[src/rtl/color_classifier.sv]
// Color classifier: normalizes red/blue/green counts to percent-of-clear and picks a color code.
// Optional COLOR_CLASS_DEBOUNCE_EN: color changes only after DEBOUNCE_FRAMES identical candidates.
module color_classifier #(
   parameter int DEBOUNCE_FRAMES = 3,
   parameter int BLUE_LO         = 61,
   parameter int BLUE_HI         = 84,
   parameter int GREEN_LO        = 57,
   parameter int GREEN_HI        = 80,
   parameter int RED_LO          = 84,
   parameter int RED_HI          = 105
) (
   input  logic        clk,
   input  logic        rst,
   input  logic [1:0]  filter_in,
   input  logic [31:0] count_in,
   input  logic        count_valid,
   output logic [2:0]  color,
   output logic        color_valid,
   output logic [7:0]  red_pct,
   output logic [7:0]  blue_pct,
   output logic [7:0]  green_pct,
   output logic        busy,
   output logic        frame_drop
);

   typedef enum logic [2:0] {COLLECT, DIV_R, DIV_B, DIV_G, CLASSIFY} state_t;

   localparam logic [1:0] F_RED   = 2'b00;
   localparam logic [1:0] F_BLUE  = 2'b01;
   localparam logic [1:0] F_GREEN = 2'b11;
   localparam logic [1:0] F_CLEAR = 2'b10;

   localparam logic [7:0] B_LO = 8'(BLUE_LO);
   localparam logic [7:0] B_HI = 8'(BLUE_HI);
   localparam logic [7:0] G_LO = 8'(GREEN_LO);
   localparam logic [7:0] G_HI = 8'(GREEN_HI);
   localparam logic [7:0] R_LO = 8'(RED_LO);
   localparam logic [7:0] R_HI = 8'(RED_HI);

   if (DEBOUNCE_FRAMES < 1 || DEBOUNCE_FRAMES > 15) begin : g_bad_debounce
      $error("DEBOUNCE_FRAMES must be in 1..15");
   end

   state_t      state;
   logic        vld_p0;
   logic [1:0]  filt_p0;
   logic [31:0] cnt_p0;
   logic [31:0] ch_r, ch_b, ch_g, ch_c;
   logic        seen_r, seen_b, seen_g;
   logic [3:0]  step;
   logic [39:0] rem;
   logic [7:0]  quo;
   logic        div_zero, div_sat;

   logic [31:0] div_chan;
   logic [39:0] dividend, clr_w, trial, rem_nx;
   logic [2:0]  bit_idx;
   logic        take;
   logic [7:0]  quo_nx, pct_res;
   logic [2:0]  cand;

   function automatic logic [7:0] pct_result(input logic zero, input logic sat,
                                             input logic [7:0] q);
      if (zero)
         return 8'd0;
      else if (sat)
         return 8'd255;
      else
         return q;
   endfunction

   // Strict windows, blue has priority over green, green over red.
   function automatic logic [2:0] classify(input logic [7:0] r, input logic [7:0] b,
                                           input logic [7:0] g);
      if (b > B_LO && b < B_HI)
         return 3'b001;
      else if (g > G_LO && g < G_HI)
         return 3'b010;
      else if (r > R_LO && r < R_HI)
         return 3'b100;
      else
         return 3'b000;
   endfunction

   always_comb begin
      case (state)
         DIV_B:   div_chan = ch_b;
         DIV_G:   div_chan = ch_g;
         default: div_chan = ch_r;
      endcase
   end

   assign dividend = {8'd0, div_chan} * 40'd100;
   assign clr_w    = {8'd0, ch_c};
   assign bit_idx  = 3'(4'd8 - step);
   assign trial    = clr_w << bit_idx;
   assign take     = (rem >= trial);
   assign rem_nx   = take ? (rem - trial) : rem;
   assign quo_nx   = quo | (take ? (8'd1 << bit_idx) : 8'd0);
   assign pct_res  = pct_result(div_zero, div_sat, quo_nx);
   assign cand     = classify(red_pct, blue_pct, green_pct);

`ifdef COLOR_CLASS_DEBOUNCE_EN
   localparam logic [3:0] DEB_N = 4'(DEBOUNCE_FRAMES);

   logic [2:0] prev_cand;
   logic [3:0] stable_cnt, stable_nx;

   always_comb begin
      stable_nx = 4'd1;
      if (cand == prev_cand)
         stable_nx = (stable_cnt >= DEB_N) ? DEB_N : stable_cnt + 4'd1;
   end
`endif

   // Stage p0: input strobe register
   always_ff @(posedge clk or posedge rst) begin
      if (rst) begin
         vld_p0  <= 1'b0;
         filt_p0 <= 2'b00;
         cnt_p0  <= 32'd0;
      end else begin
         vld_p0  <= count_valid;
         filt_p0 <= filter_in;
         cnt_p0  <= count_in;
      end
   end

   // Stage p1: frame collection, sequential division and classification
   always_ff @(posedge clk or posedge rst) begin
      if (rst) begin
         state       <= COLLECT;
         ch_r        <= 32'd0;
         ch_b        <= 32'd0;
         ch_g        <= 32'd0;
         ch_c        <= 32'd0;
         seen_r      <= 1'b0;
         seen_b      <= 1'b0;
         seen_g      <= 1'b0;
         step        <= 4'd0;
         rem         <= 40'd0;
         quo         <= 8'd0;
         div_zero    <= 1'b0;
         div_sat     <= 1'b0;
         color       <= 3'b000;
         color_valid <= 1'b0;
         red_pct     <= 8'd0;
         blue_pct    <= 8'd0;
         green_pct   <= 8'd0;
         busy        <= 1'b0;
         frame_drop  <= 1'b0;
`ifdef COLOR_CLASS_DEBOUNCE_EN
         prev_cand   <= 3'b000;
         stable_cnt  <= 4'd0;
`endif
      end else begin
         color_valid <= 1'b0;
         frame_drop  <= 1'b0;
         if (state != COLLECT && vld_p0 && filt_p0 == F_CLEAR)
            frame_drop <= 1'b1;

         case (state)
            COLLECT: begin
               if (vld_p0) begin
                  case (filt_p0)
                     F_RED: begin
                        ch_r   <= cnt_p0;
                        seen_r <= 1'b1;
                     end
                     F_BLUE: begin
                        ch_b   <= cnt_p0;
                        seen_b <= 1'b1;
                     end
                     F_GREEN: begin
                        ch_g   <= cnt_p0;
                        seen_g <= 1'b1;
                     end
                     default: begin
                        seen_r <= 1'b0;
                        seen_b <= 1'b0;
                        seen_g <= 1'b0;
                        if (seen_r && seen_b && seen_g) begin
                           ch_c  <= cnt_p0;
                           step  <= 4'd0;
                           busy  <= 1'b1;
                           state <= DIV_R;
                        end else begin
                           frame_drop <= 1'b1;
                        end
                     end
                  endcase
               end
            end

            DIV_R, DIV_B, DIV_G: begin
               if (step == 4'd0) begin
                  rem      <= dividend;
                  quo      <= 8'd0;
                  div_zero <= (ch_c == 32'd0);
                  div_sat  <= (ch_c != 32'd0) && (dividend >= (clr_w << 8));
               end else begin
                  rem <= rem_nx;
                  quo <= quo_nx;
               end

               if (step == 4'd8) begin
                  step <= 4'd0;
                  case (state)
                     DIV_R: begin
                        red_pct <= pct_res;
                        state   <= DIV_B;
                     end
                     DIV_B: begin
                        blue_pct <= pct_res;
                        state    <= DIV_G;
                     end
                     default: begin
                        green_pct <= pct_res;
                        state     <= CLASSIFY;
                     end
                  endcase
               end else begin
                  step <= step + 4'd1;
               end
            end

            CLASSIFY: begin
`ifdef COLOR_CLASS_DEBOUNCE_EN
               prev_cand  <= cand;
               stable_cnt <= stable_nx;
               if (stable_nx == DEB_N)
                  color <= cand;
`else
               color <= cand;
`endif
               color_valid <= 1'b1;
               busy        <= 1'b0;
               state       <= COLLECT;
            end

            default: state <= COLLECT;
         endcase
      end
   end

endmodule

[config.mk]
export PLATFORM = ihp-sg13g2
export DESIGN_NAME = color_classifier
export DESIGN_NICKNAME = d
export VERILOG_FILES = /design/src/rtl/color_classifier.sv
export SDC_FILE = /design/constraint.sdc
export NUM_CORES = 1
export LEC_CHECK = 0
export BUFFER_PORTS_ARGS = -buffer_cell sg13g2_buf_2
export CAP_MARGIN = 20
export CELL_PAD_IN_SITES_DETAIL_PLACEMENT = 1
export CELL_PAD_IN_SITES_GLOBAL_PLACEMENT = 1
export CORE_MARGIN = 24
export CORE_UTILIZATION = 55
export CTS_CLUSTER_SIZE = 4
export DETAILED_ROUTE_END_ITERATION = 7
export GPL_TIMING_DRIVEN = 0
export PLACE_DENSITY = 0.95
export SETUP_SLACK_MARGIN = 0.02
export SYNTH_ARGS = -nofsm -noshare
export SYNTH_HDL_FRONTEND = slang
export SYNTH_SLANG_ARGS = --single-unit
[constraint.sdc]
create_clock -name clk -period 9.6 [get_ports clk]
set_input_delay 2.88 -clock clk [delete_from_list [all_inputs] [get_ports clk]]
set_output_delay 2.88 -clock clk [all_outputs]
set_load 0.05 [all_outputs]
==> results of run 1 <==
[logic make-up after synthesis]
| kind of cell | synth area share [%] |
|---|---|
| buffers and inverters | 8.25 |
| AO/OA/AOI/OAI | 14.7 |
| multiplexers | 14.5 |
| AND/OR/NAND/NOR | 19.4 |
| XOR/XNOR | 6.72 |
| flip-flops | 36.3 |
[sequential cells by signal, summed over array words and instances (netlist names), 2 cells and up]
register and cells:
quo 8, red_pct 8, state 3, rem 40, blue_pct 8, filt_p0 2, color 3, green_pct 8
ch_c 32, ch_g 32, ch_r 32, step 4, cnt_p0 32, ch_b 32
[cell usage in the layout (no fill, tap or decap), types with 2 or more instances in the layout]
cell | Yosys | routed
buf_1 | 183 | 343
dfrbpq_1 | 253 | 253
o21ai_1 | 250 | 250
mux2_1 | 209 | 209
nand2_1 | 182 | 182
nor2_1 | 182 | 182
buf_2 | 50 | 116
a21oi_1 | 107 | 107
xnor2_1 | 96 | 96
nand2b_1 | 94 | 94
inv_1 | 85 | 86
buf_16 | 2 | 82
a22oi_1 | 69 | 69
xor2_1 | 62 | 62
nand3_1 | 61 | 61
and2_1 | 48 | 48
a21o_1 | 41 | 41
or2_1 | 40 | 40
nor3_1 | 39 | 39
a221oi_1 | 35 | 35
mux4_1 | 30 | 30
nand4_1 | 25 | 25
nor2b_1 | 23 | 23
buf_4 | 20 | 20
nor4_1 | 20 | 20
and3_1 | 13 | 13
or3_1 | 12 | 12
nand3b_1 | 12 | 12
or4_1 | 11 | 11
buf_8 | 8 | 9
and4_1 | 2 | 2
nand2b_2 | 2 | 2
[cell type report]
class                           count  area share [%]
Sequential cell                   253            31.3
Clock inverter                      2          0.0321
Buffer                            263            5.95
Timing Repair Buffer              226            4.45
Clock buffer                       81            9.23
Inverter                           85            1.17
Multi-Input combinational cell   1670            47.8
[worst min-delay path by stage]
stage                     slack [ns]            endpoint  cells past startpoint
after floorplan                 0.26  quo[7]$_DFFE_PP0P_                      2
after global placement          0.27  quo[7]$_DFFE_PP0P_                      2
after detailed placement        0.28  quo[1]$_DFFE_PP0P_                      2
after CTS                       0.29  quo[1]$_DFFE_PP0P_                      2
after global routing            0.31  quo[1]$_DFFE_PP0P_                      2
final                           0.29  quo[1]$_DFFE_PP0P_                      2
[routing by layer]
metal | global-route usage, % | up-vias | part of all wire [%]
Metal1 | - | 8643 | -
Metal2 | 41.9 | 10100 | 47
Metal3 | 21.7 | 1790 | 38
Metal4 | 4.14 | 65 | 15
Metal5 | 0 | - | 0.39
[worst min-delay path, delay by kind of cell, from the launching register on]
| kind | cells | cell delay (ns) |
|---|---|---|
| AOI/OAI and AO/OA | 1 | 0.05 |
| DFF | 1 | 0.17 |
| and+or+nand+nor | 1 | 0.03 |
[through the flow]
stage          utilization, %  setup WS [ns]  std cells  instance area, sq um
5_1_grt                  64.7           3.68       2580                 39600
2_1_floorplan               -           2.24       2271                 34100
6_report                 64.7           3.97       2580                 39600
4_1_cts                  64.7           4.06       2580                 39600
3_3_place_gp             56.8          0.579       2337                 34700
3_5_place_dp             58.7           4.44       2497                 35900
==> metrics.txt, run 1 <==
outcome=finished with violations; failing checks=fanout limit; Root Buffer=buf_8; number of tapcells=0; share of layout cells above drive strength 1=9.11%; Worst R2R Setup Slack=3.97 ns; num ports=67; highest clock rate=178 MHz; footprint of the multi-input gates=18900 sq um; total number of vias=20600; clk sink count=253; die area=88300 sq um; Synth Cell Area=34100 sq um; Setup crit end kind=flip-flop; Post-synth top cells=253 x dfrbpq_1, 250 x o21ai_1, 209 x mux2_1; Layout Area Growth over Synthesis=15.9%; setup TNS=0 ns; synth top area cells=dfrbpq_1 36%, mux2_1 11%, o21ai_1 6.6%, xnor2_1 4.1%, buf_1 3.9%; CP endpoint=div_sat$_DFFE_PP0P_; via/cell ratio=7.97; FF/Latch Area=12400 sq um; fillers=3932; Synth Register Bits=253; drt wl/cell=43.6 microns; slowest CP cell=nor4_1; Arr. time, crit path=5.90 ns; max-fanout violation count=1; fin crit share=58.6%; DP HPWL=74.1 mm; worst-path maximum fanout=8; Most used DFF post-synth=dfrbpq_1; critical path startpoint=state[1]$_DFFE_PP0P_; Setup crit start kind=flip-flop; Slowest Stage Delay on Critical Path=0.32 ns; CP delay by family, top=buffers and inverters; Top cell by count, worst path=buf_1; Fin Clk Skew=0.00964 ns; Setup Buffers After CTS=0; chip height=297 microns; total track usage=16.3%; Rel. slew slack=77.6%; worst r2r path cells=29; die width=297 microns; synthesized area per cell=15.0 sq um; number of port buffers=66; post-synth top area share=36.3%; total CTS buffers=81; Antenna Cells=0; hold wc startpoint=quo[1]$_DFFE_PP0P_; worst hold path class=flip-flop to flip-flop; # rows=65; Buf/Inv on CP=11; Remaining Overflow, GRT=0; # hold bufs at CTS=0; R2R Path Start=state[1]$_DFFE_PP0P_; top cell type by total area after synthesis=dfrbpq_1; count leader, synth=dfrbpq_1; 1st-iter DRT viols=2312; Hold Slack=0.286 ns; Worst-Margin Slew=0.562 ns; largest net degree at the start of global routing=17; initial antenna violation count=0; Max Cap Violations=0; Max clock buf depth=3; htree depth=4; Crit. path cell count=29; CTS tree=done; wl on Metal2=53.2 mm; Core Area=61100 sq um; drt total wl=112 mm; first-pass GRT wire length=165 mm; Nets=2617; Metal3 Wirelength=42.4 mm; # DRC=0; crit path kind=flip-flop to flip-flop; minimum clock period=5.63 ns; RSZ-0062 raised after global routing=no; initial core utilization=55.9%; Unique masters post-synth=37; endpoints failing setup=0; Final Hold Viols=0; register area share after synthesis=36.3%; placer congestion estimate=0.477; CTS resizes=0; Syn Inst Count=2271; number of global-route vias before repair=19900; Required @ worst endpoint=9.87 ns; worst skew pair latency=0.40 ns; Reg clk slew, reported paths=0.02 ns; syn nets=2308; Pre-antenna DRT Iters=5; Worst R2R End=div_sat$_DFFE_PP0P_; Final ANT Viol Nets=0; Metal4 wire len=16.4 mm; Ys Warns=1; Final Max Slew Viols=0
Power of run 1 is left out: the tool's default activity adds up to more than one toggle a clock period on the data nets, which glitch-free logic cannot reach.
==> inputs of run 2 (changes only) <==
--- a/config.mk
+++ b/config.mk
@@ -10,11 +10,11 @@
 export CELL_PAD_IN_SITES_DETAIL_PLACEMENT = 1
 export CELL_PAD_IN_SITES_GLOBAL_PLACEMENT = 1
 export CORE_MARGIN = 24
-export CORE_UTILIZATION = 55
+export CORE_UTILIZATION = 51
 export CTS_CLUSTER_SIZE = 4
 export DETAILED_ROUTE_END_ITERATION = 7
 export GPL_TIMING_DRIVEN = 0
-export PLACE_DENSITY = 0.95
+export PLACE_DENSITY = 0.91
 export SETUP_SLACK_MARGIN = 0.02
 export SYNTH_ARGS = -nofsm -noshare
 export SYNTH_HDL_FRONTEND = slang
==> constraint.sdc (replaced) <==
create_clock -name clk -period 5.3 [get_ports clk]
set_input_delay 1.59 -clock clk [delete_from_list [all_inputs] [get_ports clk]]
set_output_delay 1.59 -clock clk [all_outputs]
set_load 0.05 [all_outputs]
==> metrics.txt, run 2 (synthesis results as in run 1) <==
Nets=2622; number of port buffers=66; setup TNS=0 ns; Placed Area=35900 sq um; Setup crit end kind=flip-flop; Max clock buf depth=3; crit path kind=flip-flop to flip-flop; worst hold path class=flip-flop to flip-flop; max-fanout violation count=1; Final ANT Viol Nets=0; Slowest Stage Delay on Critical Path=0.29 ns; 1st-iter DRT viols=1836; initial antenna violation count=0; DP HPWL=71.2 mm; htree depth=4; most frequent cells in the layout=338 x buf_1, 253 x dfrbpq_1, 250 x o21ai_1; FF/Latch Area=12400 sq um; outcome=finished with violations; Core Area=65400 sq um; Pre-antenna DRT Iters=5; # rows=67; Max Cap Violations=0; num ports=67; worst-path maximum fanout=8; post-route design area=39600 sq um; Antenna Cells=0; total CTS buffers=81; # DRC=0; Rel. slew slack=77.6%; Required @ worst endpoint=5.57 ns; minimum clock period=4.98 ns; die area=94100 sq um; number of global-route vias before repair=19400; first-pass GRT wire length=155 mm; Final Max Slew Viols=0; total number of vias=19700; hold wc startpoint=busy$_DFFE_PP0P_; initial core utilization=52.2%; fin crit share=93.9%; Remaining Overflow, GRT=0; Layout Area Growth over Synthesis=16.1%; Worst R2R End=div_sat$_DFFE_PP0P_; drt wl/cell=40.6 microns; Hold Path End=busy$_DFFE_PP0P_; R2R Path Start=state[1]$_DFFE_PP0P_; Worst R2R Setup Slack=0.32 ns; CTS tree=done; Root Buffer=buf_8; endpoints failing setup=0; Fin Clk Skew=0.0247 ns; chip height=307 microns; worst skew pair latency=0.42 ns; commonest non-fill, non-tap cell in the layout=buf_1; share of layout cells above drive strength 1=9.56%; worst r2r path cells=30; fillers=4275; footprint of the multi-input gates=18900 sq um; placer congestion estimate=0.469; largest net degree at the start of global routing=17; number of tapcells=0; WHS Path Cells=2; max reg flops=40; Top cell by count, worst path=buf_2; clk sink count=253; drt total wl=105 mm; slowest CP cell=mux4_1; highest clock rate=201 MHz; Reg clk slew, reported paths=0.02 ns; die width=307 microns; Worst-Margin Slew=0.563 ns; RSZ-0062 raised after global routing=yes; Top reg by flops=rem; # hold bufs at CTS=0; via/cell ratio=7.62; total track usage=14.4%; failing checks=fanout limit; Setup crit start kind=flip-flop; Final Hold Viols=0; Arr. time, crit path=5.25 ns
run 2: worst max-delay path by stage:
stage / end / slack (ns) / start / depth (start not counted)
finish: div_sat$_DFFE_PP0P_ / 0.32 / state[1]$_DFFE_PP0P_ / 30
global route: div_sat$_DFFE_PP0P_ / 0.006 / state[1]$_DFFE_PP0P_ / 30
CTS: div_sat$_DFFE_PP0P_ / 0.02 / state[1]$_DFFE_PP0P_ / 30
detailed placement: div_sat$_DFFE_PP0P_ / 0.06 / state[1]$_DFFE_PP0P_ / 30
global placement: rem[32]$_DFFE_PP0P_ / 0.40 / rst / 2
floorplan: blue_pct[0]$_DFFE_PP0P_ / 1.34 / rst / 1
run 2: cell type report:
class                   instances  area share, %
flip-flops and latches        253           31.3
plain buffers                 263           5.93
clock inverters                 2         0.0320
inverters                      85           1.17
repair buffers                231           4.61
clock buffers                  81           9.22
multi-input cells            1670           47.8
run 2: timing repair:
item	4_1_cts	5_1_grt
resized for setup	1	8
setup buffers	0	5
pin swaps	0	3
setup endpoints to repair	2	16
run 2: metal layers:
layer / GRT usage (%) / wire length, microns
Metal4: 3.27 / 12000
Metal5: 0 / 113
Metal3: 19.8 / 40700
Metal2: 36.5 / 52100
run 2: metrics by stage:
step	cells	hold WS, ns	utilization, %	setup WS, ns
5_1_grt	2585	0.311	60.6	0.00569
6_report	2585	0.283	60.6	0.323
3_3_place_gp	2337	0.271	53.1	0.400
3_5_place_dp	2497	0.277	54.9	0.0604
4_1_cts	2580	0.285	60.5	0.0218
2_1_floorplan	2271	0.262	-	1.34
run 2: critical path: cells and delay by family (launching register included):
family,cells,cell delay (ns)
compound gates,11,1.71
xor+xnor,1,0.19
buf+inv,12,1.68
flops,1,0.21
mux,2,0.51
simple gates,4,0.51
Power of run 2 is left out for the same reason.
==> inputs of run 3 (changes only) <==
--- a/config.mk
+++ b/config.mk
@@ -9,6 +9,7 @@
 export CAP_MARGIN = 20
 export CELL_PAD_IN_SITES_DETAIL_PLACEMENT = 1
 export CELL_PAD_IN_SITES_GLOBAL_PLACEMENT = 1
+export CORE_ASPECT_RATIO = 1.75
 export CORE_MARGIN = 24
 export CORE_UTILIZATION = 51
 export CTS_CLUSTER_SIZE = 4
==> metrics.txt, run 3 (synthesis results as in run 1) <==
Setup crit start kind=flip-flop; Top cell by count, worst path=buf_2; Setup crit end kind=flip-flop; Antenna Cells=0; DP HPWL=74.9 mm; die area=95000 sq um; failing checks=fanout limit; # hold bufs at CTS=0; drt total wl=106 mm; worst skew pair latency=0.33 ns; Max Cap Violations=0; Fin Clk Skew=0.0270 ns; total CTS buffers=81; number of tapcells=0; total track usage=14.2%; worst-path maximum fanout=8; Max clock buf depth=3; highest clock rate=199 MHz; number of global-route vias before repair=18900; Worst-Margin Slew=0.500 ns; Nets=2639; most frequent cells in the layout=348 x buf_1, 253 x dfrbpq_1, 250 x o21ai_1; fillers=4316; max-fanout violation count=1; endpoints failing setup=0; setup TNS=0 ns; initial antenna violation count=0; htree depth=4; Reg clk slew, reported paths=0.02 ns; Top reg by flops=rem; Final Worst Setup Slack=0.280 ns; first-pass GRT wire length=152 mm; total number of vias=20100; Arr. time, crit path=5.20 ns; Layout Area Growth over Synthesis=16.6%; largest net degree at the start of global routing=17; Remaining Overflow, GRT=0; placer congestion estimate=0.498; worst hold path class=flip-flop to flip-flop; 1st-iter DRT viols=2055; max reg flops=40; Final ANT Viol Nets=0; crit path kind=flip-flop to flip-flop; Final Max Slew Viols=0; via/cell ratio=7.74; chip height=390 microns; slowest CP cell=a221oi_1; minimum clock period=5.02 ns; Core Area=65700 sq um; die width=244 microns; outcome=finished with violations; Rel. slew slack=80.1%; commonest non-fill, non-tap cell in the layout=buf_1; drt wl/cell=40.7 microns; pre-CTS setup slack=0.131 ns; CTS tree=done; clk sink count=253; num ports=67; number of port buffers=66; Root Buffer=buf_16; share of layout cells above drive strength 1=9.72%; Slowest Stage Delay on Critical Path=0.31 ns; # rows=89; fin crit share=94.7%; Required @ worst endpoint=5.48 ns; # DRC=0; Final Hold Viols=0; Pre-antenna DRT Iters=5; initial core utilization=51.9%
[run 3: worst paths after layout]
check	slack [ns]	to	startpoint	cells past startpoint
max	0.28	div_sat$_DFFE_PP0P_	state[0]$_DFFE_PP0P_	31
min	0.29	quo[3]$_DFFE_PP0P_	quo[3]$_DFFE_PP0P_	2
max reg2reg	0.28	div_sat$_DFFE_PP0P_	state[0]$_DFFE_PP0P_	31
min reg2reg	0.29	quo[3]$_DFFE_PP0P_	quo[3]$_DFFE_PP0P_	2
max in group asynchronous	2.48	cnt_p0[26]$_DFF_PP0_	rst	7
min in group asynchronous	1.99	ch_c[23]$_DFFE_PP0P_	rst	4
[run 3: final cells by class]
cell class	count	area [sq um]	area share, %
sequential	253	12400	31.2
buffer	263	2350	5.91
inverter	85	464	1.17
multi-input combinational	1670	18900	47.6
clock inverter	2	12.7	0.0319
timing repair buffer	248	1960	4.93
clock buffer	81	3670	9.24
[run 3: per-stage QoR]
| step | cell area [sq um] | utilization, % | std cells | hold slack, ns |
|---|---|---|---|---|
| after floorplan | 34100 | - | 2271 | 0.262 |
| after global placement | 34700 | 52.8 | 2337 | 0.270 |
| after detailed placement | 35900 | 54.6 | 2499 | 0.275 |
| after CTS | 39600 | 60.3 | 2585 | 0.291 |
| after global routing | 39800 | 60.5 | 2602 | 0.305 |
| final | 39800 | 60.5 | 2602 | 0.288 |
[run 3: worst max-delay path: cells and delay by family (launching register included)]
| kind | cells | cell delay (ns) |
|---|---|---|
| xor+xnor | 3 | 0.56 |
| flops | 1 | 0.25 |
| compound gates | 8 | 1.32 |
| mux | 2 | 0.32 |
| simple gates | 5 | 0.60 |
| buf+inv | 13 | 1.81 |
[run 3: routing by layer]
metal,vias up,wire length [microns],track usage [%],part of all wire (%)
Metal1,8718,-,-,-
Metal2,9867,55100,39.6,52
Metal3,1546,34000,15.8,32
Metal4,10,16900,3.94,16
Metal5,-,75,0,0.071
[run 3: what timing repair did]
| item | 4_1_cts | 5_1_grt |
|---|---|---|
| gates resized for setup | 2 | 11 |
| endpoints found under the setup margin | 1 | 19 |
| gates cloned | 0 | 0 |
| setup buffers | 3 | 17 |
| pin swaps | 1 | 9 |
Power of run 3 is left out for the same reason.
